**src/rtl/fetch_pc_unit.sv**
```systemverilog
// fetch_pc_unit: program counter and next-PC selection for the instruction fetch stage.
// Redirects seen during a stall are buffered; a halt word stops fetch until reset.
module fetch_pc_unit #(
    parameter logic [31:0] RESET_PC  = 32'h0000_0000,
    parameter logic [31:0] HALT_WORD = 32'hFFFF_FFFF,
    parameter int          CNT_W     = 16
) (
    input  logic             clk,
    input  logic             rst,
    input  logic             stall,
    input  logic             branch_taken,
    input  logic [31:0]      branch_target,
    input  logic             jump,
    input  logic [31:0]      jump_target,
    input  logic [31:0]      imem_data,
    output logic [31:0]      imem_addr,
    output logic [31:0]      pc,
    output logic [31:0]      pc_added,
    output logic [31:0]      instruction,
    output logic             flush,
    output logic             halted,
    output logic [CNT_W-1:0] fetch_count
);
    typedef enum logic {RUN, HALT} state_t;

    state_t             state_q;
    logic [31:0]        pc_q, pc_d, pend_target_q, live_target;
    logic               pend_valid_q, live, run, redirect, halt_hit;
    logic [CNT_W-1:0]   cnt_q;

    always_comb begin
        live        = branch_taken | jump;
        live_target = branch_taken ? {branch_target[31:2], 2'b00} : {jump_target[31:2], 2'b00};
        run         = state_q == RUN;
        redirect    = live | pend_valid_q;
        halt_hit    = run & ~stall & (imem_data == HALT_WORD) & ~redirect;
        pc_d        = live ? live_target : pend_valid_q ? pend_target_q : pc_q + 32'd4;
        flush       = run & ~stall & redirect;
        halted      = ~run;
        pc          = pc_q;
        imem_addr   = pc_q;
        pc_added    = pc_q + 32'd4;
        instruction = run ? imem_data : 32'h0;
        fetch_count = cnt_q;
    end

    always_ff @(posedge clk or posedge rst) begin
        if (rst) begin
            state_q       <= RUN;
            pc_q          <= RESET_PC;
            pend_valid_q  <= 1'b0;
            pend_target_q <= 32'h0;
            cnt_q         <= '0;
        end else if (run) begin
            if (stall) begin
                // newest redirect during a stall replaces any older one
                if (live) begin
                    pend_valid_q  <= 1'b1;
                    pend_target_q <= live_target;
                end
            end else if (halt_hit) begin
                state_q <= HALT;
            end else begin
                pc_q         <= pc_d;
                pend_valid_q <= 1'b0;
                if (cnt_q != '1)
                    cnt_q <= cnt_q + 1'b1;
            end
        end
    end
endmodule

```
**config.mk**
```make
export PLATFORM = ihp-sg13g2
export DESIGN_NAME = fetch_pc_unit
export DESIGN_NICKNAME = d
export VERILOG_FILES = /design/src/rtl/fetch_pc_unit.sv
export SDC_FILE = /design/constraint.sdc
export NUM_CORES = 1
export LEC_CHECK = 0
export BUFFER_PORTS_ARGS = -buffer_cell sg13g2_buf_2
export CORE_MARGIN = 18
export CORE_UTILIZATION = 55
export DETAILED_ROUTE_END_ITERATION = 12
export GPL_TIMING_DRIVEN = 0
export PLACE_DENSITY_LB_ADDON = 0.2
export SYNTH_ARGS = -nofsm -noshare
export SYNTH_HDL_FRONTEND = slang
export SYNTH_SLANG_ARGS = --single-unit
```
**constraint.sdc**
```tcl
create_clock -name clk -period 3.2 [get_ports clk]
set_input_delay 0.48 -clock clk [delete_from_list [all_inputs] [get_ports clk]]
set_output_delay 0.48 -clock clk [all_outputs]
set_load 0.05 [all_outputs]
```
==> impl_metrics.tcl, run 1 <==
set metrics [dict create \
    crit_family "simple AND/OR/NAND/NOR gates" \
    syn-instance-count 675 \
    grt_pass1_vias 6032 \
    power_frac_seq 0.490 \
    synth-warning-count 1 \
    syn2layout_area_growth_pct 29.9 \
    path_buf_inv 1 \
    gp_congestion 0.619 \
    fp-row-count 35 \
    cts_buffers 17 \
    p_per_area_nw_per_um2 252 \
    leakage_nw 397 \
    outcome "finished, violations left" \
    vias 6138 \
    clk_path_buf_depth 2 \
    nWellTaps 0 \
    clock_skew_ps 4.49 \
    grt.overflow.total 0 \
    place_area_um2 12500 \
    drive_gt1_frac 0.297 \
    die_h_um 170 \
    start_kind "flip-flop" \
    grt_start_max_net_pins 17 \
    antenna_cells 0 \
    ys_seq_elements 78 \
    fmax_ghz 0.427 \
    p_clk_frac 0.198 \
    avgSynthCellArea_um2 14.7 \
    min_period_ps 2340 \
    hold_buffers 0 \
    drv_fanout 1 \
    slew_headroom 0.838 \
    ys_types 34 \
    sw_frac_of_total 0.321 \
    fin_area_um2 12900 \
    antenna_found_initial 0 \
    setup_viol 0 \
    dieWidth_um 170 \
    fillers 852 \
    worst_ep_arrival_time_ps 1860 \
    drtPass1Iterations 4 \
    finalHoldViolCount 0 \
    slew_viol_final 0 \
    period_share 0.732 \
    wl_per_cell_um 31.0 \
    end_kind "output pin" \
    start_util 0.559 \
    worst-path-max-fanout 7 \
    metal4_length_um 2310 \
    cts.htree.levels 4 \
    vias_per_cell 6.21 \
    critPathMaxStageDelay_ps 310 \
    syn_area_um2 9900 \
    drc 0 \
    max_slew.worst_pin.slew_ps 405 \
    violations "fanout limit" \
    post_cts_resized 0 \
    tns_ps 0 \
    core_um2 17700 \
    cts_tree "built" \
    pwr-share-comb 0.311 \
    cts_setup_buffers 0 \
    root_buffer "buf_4" \
    dr_wl_metal3_um 13300 \
    ff_latch_area_um2 3820 \
    grt_usage 0.140 \
    multi_input_area_um2 4920 \
    ios 247 \
    clk_pin_slew_ps 30 \
    dpl.hpwl_um 25300 \
    switching_power_mw 1.04 \
    routed_wl_um 30600 \
    postRouteAntennaNets 0 \
    clock_latency_ps 330 \
    max_cap_violations 0 \
    drt_iter0_markers 401 \
    fin_nets 1089 \
    required_ps 2720 \
    vdd_drop_max_mv 3.24 \
    hold_class "flip-flop to flip-flop" \
    port_buffers 234 \
    ys_seq_area_frac 0.386 \
    p_int_mw 2.21 \
    path_cells "and4_1, nand4_1, nor4_2, and2_1, xor2_1, buf_2" \
    grt_pass1_wl_um 45100 \
    critPathSlowestCell "nor4_2" \
    wl_metal2_um 15000 \
    clock_sinks 78 \
    die_area_um2 29000 \
    rsz0062_at_grt "no" \
    crit_type "flip-flop to output pin" \
]
routing by layer:
| metal | share of wire | up-vias | track usage |
|---|---|---|---|
| Metal5 | 0.00055 | - | 0 |
| Metal4 | 0.075 | 4 | 0.0114 |
| Metal3 | 0.44 | 339 | 0.212 |
| Metal2 | 0.49 | 2815 | 0.353 |
| Metal1 | - | 2980 | - |
Yosys cell counts:
library cell | instances | area, um^2
buf_1 | 62 | 450
nor2_2 | 1 | 10.9
a21o_1 | 5 | 63.5
nand2b_1 | 9 | 81.6
nand3_1 | 13 | 118
buf_4 | 9 | 131
nor3_2 | 3 | 49.0
xnor2_1 | 27 | 392
nand4_1 | 24 | 261
nor3_1 | 7 | 63.5
nor2_1 | 61 | 443
or3_1 | 2 | 25.4
or2_1 | 2 | 18.1
nor2b_1 | 60 | 544
a22oi_1 | 24 | 260
buf_2 | 9 | 81.6
xor2_1 | 16 | 232
or4_1 | 1 | 14.5
a221oi_1 | 20 | 290
and4_1 | 6 | 87.1
nor4_1 | 3 | 32.7
and3_1 | 2 | 25.4
and2_1 | 12 | 109
o21ai_1 | 57 | 517
dfrbpq_1 | 78 | 3820
nand2_1 | 37 | 269
and2_2 | 1 | 10.9
or2_2 | 1 | 10.9
buf_8 | 15 | 354
mux2_1 | 23 | 417
a21oi_1 | 56 | 508
tielo | 1 | 7.26
nor4_2 | 3 | 65.3
inv_1 | 25 | 136
sequential cells by signal, summed over array words and instances (netlist names):
| name | flops |
|---|---|
| fetch_count | 16 |
| imem_addr | 30 |
| halted | 1 |
| pend_target_q | 30 |
| pend_valid_q | 1 |
layout by cell type, fill, tap and decap left out:
| cell | Yosys | final |
|---|---|---|
| mux2_1 | 23 | 23 |
| dfrbpq_1 | 78 | 78 |
| a21o_1 | 5 | 5 |
| buf_1 | 62 | 117 |
| buf_4 | 9 | 10 |
| xor2_1 | 16 | 16 |
| nor3_1 | 7 | 7 |
| and2_2 | 1 | 1 |
| tielo | 1 | 6 |
| nor2b_1 | 60 | 60 |
| nor4_2 | 3 | 3 |
| or2_1 | 2 | 2 |
| or3_1 | 2 | 2 |
| buf_8 | 15 | 31 |
| and2_1 | 12 | 12 |
| nor3_2 | 3 | 3 |
| and3_1 | 2 | 2 |
| nand2_1 | 37 | 37 |
| a22oi_1 | 24 | 24 |
| and4_1 | 6 | 6 |
| o21ai_1 | 57 | 57 |
| xnor2_1 | 27 | 27 |
| nand2b_1 | 9 | 9 |
| nor2_1 | 61 | 61 |
| or2_2 | 1 | 1 |
| or4_1 | 1 | 1 |
| buf_2 | 9 | 243 |
| inv_1 | 25 | 27 |
| nor4_1 | 3 | 3 |
| nor2_2 | 1 | 1 |
| nand4_1 | 24 | 24 |
| a21oi_1 | 56 | 56 |
| nand3_1 | 13 | 13 |
| a221oi_1 | 20 | 20 |
through the flow:
step | power (mW) | utilization | worst slack, ps | hold WS [ps] | cells
3_3_place_gp | 2.57 | 0.681 | 527 | 278 | 914
3_5_place_dp | 2.61 | 0.703 | 786 | 286 | 969
2_1_floorplan | 2.27 | - | 1100 | 279 | 680
6_report | 3.25 | 0.726 | 858 | 293 | 988
5_1_grt | 3.36 | 0.726 | 714 | 308 | 988
4_1_cts | 3.25 | 0.726 | 863 | 295 | 988
power groups by stage:
stage	clock network, mW	registers [mW]	logic [mW]
after floorplan	0	1.74	0.531
after detailed placement	0	1.60	1.01
after global placement	0	1.60	0.969
after CTS	0.647	1.59	1.01
after global routing	0.685	1.61	1.07
final	0.644	1.59	1.01
kinds of logic (layout without fill, tap and decap cells):
| family | count (synthesis) | in the layout | share of synthesized area |
|---|---|---|---|
| simple gates | 248 | 248 | 0.226 |
| compound gates | 162 | 162 | 0.166 |
| buf+inv | 120 | 428 | 0.116 |
| flops | 78 | 78 | 0.386 |
| xor+xnor | 43 | 43 | 0.0630 |
| mux | 23 | 23 | 0.0422 |
| other cells | 1 | 6 | 0.000733 |
final timing paths:
path                       slack [ps]                 to            from  cells past startpoint
max reg2reg                      1240      imem_addr[11]    pend_valid_q                     12
max in group asynchronous        1910  pend_target_q[16]             rst                      5
min                               290     fetch_count[5]  fetch_count[5]                      1
max                               860       pc_added[31]   imem_addr[19]                      6
min reg2reg                       290     fetch_count[5]  fetch_count[5]                      1
min in group asynchronous         580  pend_target_q[26]             rst                      3
area by class of cell:
| type | count | area share |
|---|---|---|
| clock buffer | 17 | 0.0305 |
| inverter | 25 | 0.0106 |
| multi-input combinational | 476 | 0.383 |
| tie | 6 | 0.00339 |
| sequential | 78 | 0.297 |
| buffer | 95 | 0.0790 |
| timing repair buffer | 289 | 0.196 |
| clock inverter | 2 | 0.000846 |
(Power assumes the default switching activity.)
==> run 2, diff against run 1 <==
--- a/config.mk
+++ b/config.mk
@@ -5,9 +5,10 @@
 export SDC_FILE = /design/constraint.sdc
 export NUM_CORES = 1
 export LEC_CHECK = 0
+export ABC_AREA = 1
 export BUFFER_PORTS_ARGS = -buffer_cell sg13g2_buf_2
 export CORE_MARGIN = 18
-export CORE_UTILIZATION = 55
+export CORE_UTILIZATION = 45
 export DETAILED_ROUTE_END_ITERATION = 12
 export GPL_TIMING_DRIVEN = 0
 export PLACE_DENSITY_LB_ADDON = 0.2
==> constraint.sdc (replaced) <==
create_clock -name clk -period 2 [get_ports clk]
set_input_delay 0.3 -clock clk [delete_from_list [all_inputs] [get_ports clk]]
set_output_delay 0.3 -clock clk [all_outputs]
set_load 0.05 [all_outputs]
==> run 2 against run 1 <==
Effect of this change:
- the run ends with fanout limit, setup timing unresolved
- worst hold slack got worse by 19 ps
- non-clock buffer count up 41
- wire length shrank 13%
- sequential cell count unchanged
- clock-buffer cell count unchanged
- setup slack got worse by 1600 ps
- critical endpoint is now pc_added[27]
- largest cell class unchanged
- largest power group unchanged
==> impl_metrics.tcl, run 2 <==
set metrics [dict create \
    syn_area_um2 8750 \
    avgSynthCellArea_um2 14.0 \
    slew_viol_final 0 \
    wl_metal2_um 14200 \
    finalHoldViolCount 0 \
    finish.utilization 0.691 \
    syn-instance-count 624 \
    root_buffer "buf_8" \
    min_period_ps 2750 \
    synth-warning-count 1 \
    ys.flop_type "dfrbpq_1" \
    syn2layout_area_growth_pct 49.5 \
    clock_sinks 78 \
    leakage_nw 472 \
    core_um2 18900 \
    fmax_ghz 0.364 \
    synth_commonest_cells "81 x inv_1, 78 x dfrbpq_1, 74 x a21oi_1, 72 x o21ai_1, 68 x buf_1" \
    outcome "finished, violations left" \
    clock_latency_ps 290 \
    slew_headroom 0.894 \
    drtPass1Iterations 4 \
    grt_start_max_net_pins 17 \
    ys_seq_elements 78 \
    fin_ws_ps -745 \
    grt.overflow.total 0 \
    ios 247 \
    metal4_length_um 1080 \
    hold_buffers 0 \
    start_util 0.462 \
    gp_congestion 0.621 \
    routed_wl_um 26600 \
    rsz0062_at_grt "yes" \
    cts.htree.levels 4 \
    end_kind "output pin" \
    dr_wl_metal3_um 11300 \
    fillers 926 \
    max_slew.worst_pin.slew_ps 265 \
    yosys-top-cells-area "dfrbpq_1 44%, a21oi_1 7.7%, o21ai_1 7.5%" \
    die_h_um 175 \
    setup_viol 32 \
    crit_type "flip-flop to output pin" \
    cts_tree "built" \
    vdd_drop_max_mv 8.92 \
    clock_skew_ps 8.63 \
    vias 5520 \
    die_area_um2 30800 \
    ys_types 26 \
    grt_usage 0.111 \
    clk_pin_slew_ps 30 \
    nWellTaps 0 \
    drv_fanout 1 \
    cts_buffers 17 \
    drive_gt1_frac 0.325 \
    grt_pass1_wl_um 39100 \
    dpl.hpwl_um 20400 \
    worst_ep_arrival_time_ps 2450 \
    grt_pass1_vias 5486 \
    antenna_found_initial 0 \
    max_cap_violations 0 \
    total_power_mw 5.89 \
    vias_per_cell 5.51 \
    drc 0 \
    fp-row-count 36 \
    yosysMostFrequentCell "inv_1" \
    hold_class "primary input to flip-flop" \
    antenna_cells 0 \
    start_kind "flip-flop" \
    postRouteAntennaNets 0 \
    p_per_area_nw_per_um2 450 \
    mostFrequentLayoutCells "240 x buf_2, 155 x buf_1, 81 x inv_1" \
    clk_path_buf_depth 2 \
    period_share 1.37 \
    violations "fanout limit, setup timing" \
    synth_top_area_share 0.437 \
    final_common_cell "buf_2" \
    multi_input_area_um2 4040 \
    drt_iter0_markers 324 \
    port_buffers 235 \
    synth_top_area_cell "dfrbpq_1" \
    ff_latch_area_um2 3830 \
    wl_per_cell_um 26.6 \
    required_ps 1700 \
    ys_seq_area_frac 0.437 \
    worst-path-max-fanout 5 \
    fin_nets 1103 \
    dieWidth_um 175 \
]
==> run 2: changes by cell type after synthesis, sizes merged, moves of 4 or more <==
cell | previous run | this run
nor2b | 60 | 36
nor2 | 62 | 33
and4 | 6 | 1
buf | 95 | 71
xor2 | 16 | 5
nand2 | 37 | 49
inv | 25 | 81
and2 | 13 | 1
a221oi | 20 | 0
o21ai | 57 | 72
nand4 | 24 | 15
a21oi | 56 | 74
a22oi | 24 | 20
==> run 2: layer usage <==
layer   track usage  share of wire  vias up
Metal5            0        0.00019        -
Metal4      0.00412          0.040        2
Metal3        0.171           0.42      170
Metal2        0.284           0.53     2503
Metal1            -              -     2845
==> run 2: path summary, 6_finish.rpt <==
kind | start | end | slack, ps | depth (start not counted)
worst min-delay path | branch_target[2] | pend_target_q[2] | 270 | 3
max in group asynchronous | rst | pend_target_q[10] | 850 | 6
worst max-delay path | imem_addr[3] | pc_added[27] | -750 | 16
worst max register to register | imem_addr[3] | imem_addr[29] | -460 | 22
min in group asynchronous | rst | pend_target_q[21] | 550 | 4
worst min register to register | fetch_count[12] | fetch_count[12] | 290 | 1
==> run 2: final cells by class <==
type,instances,share of cell area
Buffer,71,0.0431
Clock buffer,17,0.0573
Clock inverter,2,0.000832
Inverter,81,0.0340
Multi-Input combinational cell,393,0.309
Sequential cell,78,0.292
Tie cell,6,0.00333
Timing Repair Buffer,354,0.261
==> run 2: cell families after synthesis <==
logic type	share of synthesized area
other cells	0.000829
flops	0.437
buf+inv	0.113
simple gates	0.170
compound gates	0.182
mux	0.0498
xor+xnor	0.0481
==> run 2: critical path, cell delays in order, from the launching register on <==
cell      delay [ps]
dfrbpq_2         190
nand2_2           60
nor3_2           130
nand4_1          110
buf_2            110
nor3_2           120
nand4_1          110
buf_2            110
nor3_2            90
nand4_1          120
buf_4            110
nor3_2           100
nand4_1          200
nor3_2           200
buf_1            130
xnor2_1          130
buf_8            130
==> run 2: repair_timing <==
action / 4_1_cts / 5_1_grt
gates cloned: 0 / 0
resized for setup: 54 / 48
setup buffers: 65 / 66
hold endpoints to repair: 0 / 0
endpoints found under the setup margin: 48 / 48
pin swaps: 27 / 32
==> run 2: through the flow <==
stage | TNS, ps | cell area, um^2 | std cells | setup slack [ps] | hold slack (ps)
after CTS | -12200 | 12700 | 978 | -794 | 260
after global placement | -52520 | 11000 | 864 | -978 | 280
after global routing | -17980 | 13100 | 1002 | -960 | 256
after detailed placement | -20990 | 11300 | 910 | -1070 | 284
after floorplan | -13690 | 8830 | 629 | -687 | 280
final | -10930 | 13100 | 1002 | -745 | 273
==> run 2: power breakdown <==
group	switching [mW]	internal [mW]	total, mW
clock	0.527	1.20	1.73
combinational	1.07	0.580	1.65
sequential	0.125	2.38	2.51
total	1.73	4.16	5.89
==> run 3, diff against run 2 <==
--- a/config.mk
+++ b/config.mk
@@ -6,12 +6,12 @@
 export NUM_CORES = 1
 export LEC_CHECK = 0
 export ABC_AREA = 1
-export BUFFER_PORTS_ARGS = -buffer_cell sg13g2_buf_2
+export BUFFER_PORTS_ARGS = -buffer_cell sg13g2_buf_1
 export CORE_MARGIN = 18
 export CORE_UTILIZATION = 45
 export DETAILED_ROUTE_END_ITERATION = 12
 export GPL_TIMING_DRIVEN = 0
-export PLACE_DENSITY_LB_ADDON = 0.2
+export PLACE_DENSITY = 0.79
 export SYNTH_ARGS = -nofsm -noshare
 export SYNTH_HDL_FRONTEND = slang
 export SYNTH_SLANG_ARGS = --single-unit
==> run 3 against run 2 <==
Effect of this change:
- the run still ends with fanout limit, setup timing unresolved
- worst hold slack improved by 6.9 ps
- power shrank 0.44%
- sequential power hardly changed
==> impl_metrics.tcl, run 3 (same netlist as run 2, synthesis figures left out) <==
set metrics [dict create \
    tns_ps -20300 \
    worst_ep_arrival_time_ps 2500 \
    mostFrequentLayoutCells "423 x buf_1, 81 x inv_1, 74 x dfrbpq_1" \
    metal4_length_um 1340 \
    max_cap_violations 0 \
    drv_fanout 1 \
    fmax_ghz 0.357 \
    grt_start_max_net_pins 17 \
    end_kind "output pin" \
    core_um2 18900 \
    fin_area_um2 13200 \
    min_period_ps 2800 \
    root_buffer "buf_8" \
    place_area_um2 10900 \
    dieWidth_um 175 \
    total_power_mw 5.86 \
    max_slew.worst_pin.slew_ps 262 \
    final_common_cell "buf_1" \
    clk_pin_slew_ps 30 \
    die_area_um2 30800 \
    cts_buffers 17 \
    rsz0062_at_grt "yes" \
    start_kind "flip-flop" \
    ios 247 \
    port_buffers 235 \
    fin_nets 1159 \
    nWellTaps 0 \
    p_per_area_nw_per_um2 443 \
    finalHoldViolCount 0 \
    clock_skew_ps 4.39 \
    antenna_cells 0 \
    dr_wl_metal3_um 12700 \
    vias 5972 \
    wl_metal2_um 13800 \
    routed_wl_um 27800 \
    postRouteAntennaNets 0 \
    die_h_um 175 \
    hold_ws_ps 280 \
    crit_type "flip-flop to output pin" \
    setup_viol 42 \
    grt_pass1_wl_um 42000 \
    gp_congestion 0.639 \
    fp-row-count 36 \
    clk_path_buf_depth 2 \
    period_share 1.40 \
    dpl.hpwl_um 20200 \
    slew_viol_final 0 \
    slew_headroom 0.896 \
    vias_per_cell 5.64 \
    hold_buffers 0 \
    start_util 0.462 \
    grt_usage 0.119 \
    clock_sinks 78 \
    drtPass1Iterations 5 \
    cts.htree.levels 4 \
    hold_class "primary input to flip-flop" \
    drc 0 \
    drt_iter0_markers 394 \
    antenna_found_initial 0 \
    cts_tree "built" \
    worst-path-max-fanout 5 \
    outcome "finished, violations left" \
    wl_per_cell_um 26.3 \
    clock_latency_ps 290 \
    pre_cts_slack_ps -1140 \
    fin_ws_ps -804 \
    grt_pass1_vias 5987 \
    grt.overflow.total 0 \
    violations "fanout limit, setup timing" \
    syn2layout_area_growth_pct 51.2 \
    required_ps 1700 \
    vdd_drop_max_mv 12.7 \
    drive_gt1_frac 0.114 \
    leakage_nw 463 \
]
==> run 3: cell types whose count changed in the layout (fill, tap and decap cells not counted), moves of 4 or more <==
| cell | previous run | this run |
|---|---|---|
| buf_8 | 27 | 32 |
| buf_1 | 155 | 423 |
| a21oi_1 | 71 | 67 |
| a21oi_2 | 3 | 7 |
| buf_2 | 240 | 20 |
==> run 3: final timing paths <==
check	from	endpoint	slack, ps	depth (start not counted)
worst min-delay path	jump_target[9]	pend_target_q[9]	280	3
worst max register to register	imem_addr[2]	imem_addr[30]	-770	23
max in group asynchronous	rst	imem_addr[21]	980	5
min in group asynchronous	rst	pend_target_q[19]	430	3
worst max-delay path	imem_addr[2]	pc_added[31]	-800	15
worst min register to register	fetch_count[3]	fetch_count[3]	290	1
==> run 3: layout make-up <==
class / count / area (um^2)
Timing Repair Buffer: 410 / 3520
Clock buffer: 17 / 749
Buffer: 71 / 564
Multi-Input combinational cell: 393 / 4070
Fill cell: 903 / 5710
Inverter: 81 / 445
Sequential cell: 78 / 3830
Clock inverter: 2 / 10.9
Tie cell: 6 / 43.5
==> run 3: stage by stage <==
stage          utilization  std cells
2_1_floorplan            -        629
3_3_place_gp         0.556        864
3_5_place_dp         0.574        910
4_1_cts              0.688       1063
5_1_grt              0.699       1058
6_report             0.699       1058
==> run 3: worst max-delay path, cell delays in order (launching register included) <==
cell and delay (ps):
dfrbpq_2 200, nand2_2 70, nor3_2 150, nand4_1 200
nor3_2 140, nand4_1 180, nor3_2 140, nand4_1 120
buf_4 120, nor3_2 110, nand4_1 180, nor3_2 170
buf_1 120, nand4_1 140, nand2_2 70, buf_8 100
==> run 3: routing by layer <==
layer	GRT usage	part of all wire
Metal2	0.298	0.50
Metal4	0.00441	0.048
Metal5	0	0
Metal3	0.189	0.46
==> run 3: timing repair <==
action                                  4_1_cts  5_1_grt
gates resized for setup                      92       51
pin swaps                                    27       42
endpoints found under the setup margin       56       55
endpoints found under the hold margin         0        0
setup buffers                               165      124
==> run 3: report_power, final <==
group	switching, mW	internal (mW)	total, mW
clock	0.533	1.20	1.73
combinational	1.10	0.522	1.62
sequential	0.125	2.38	2.51
total	1.76	4.10	5.86
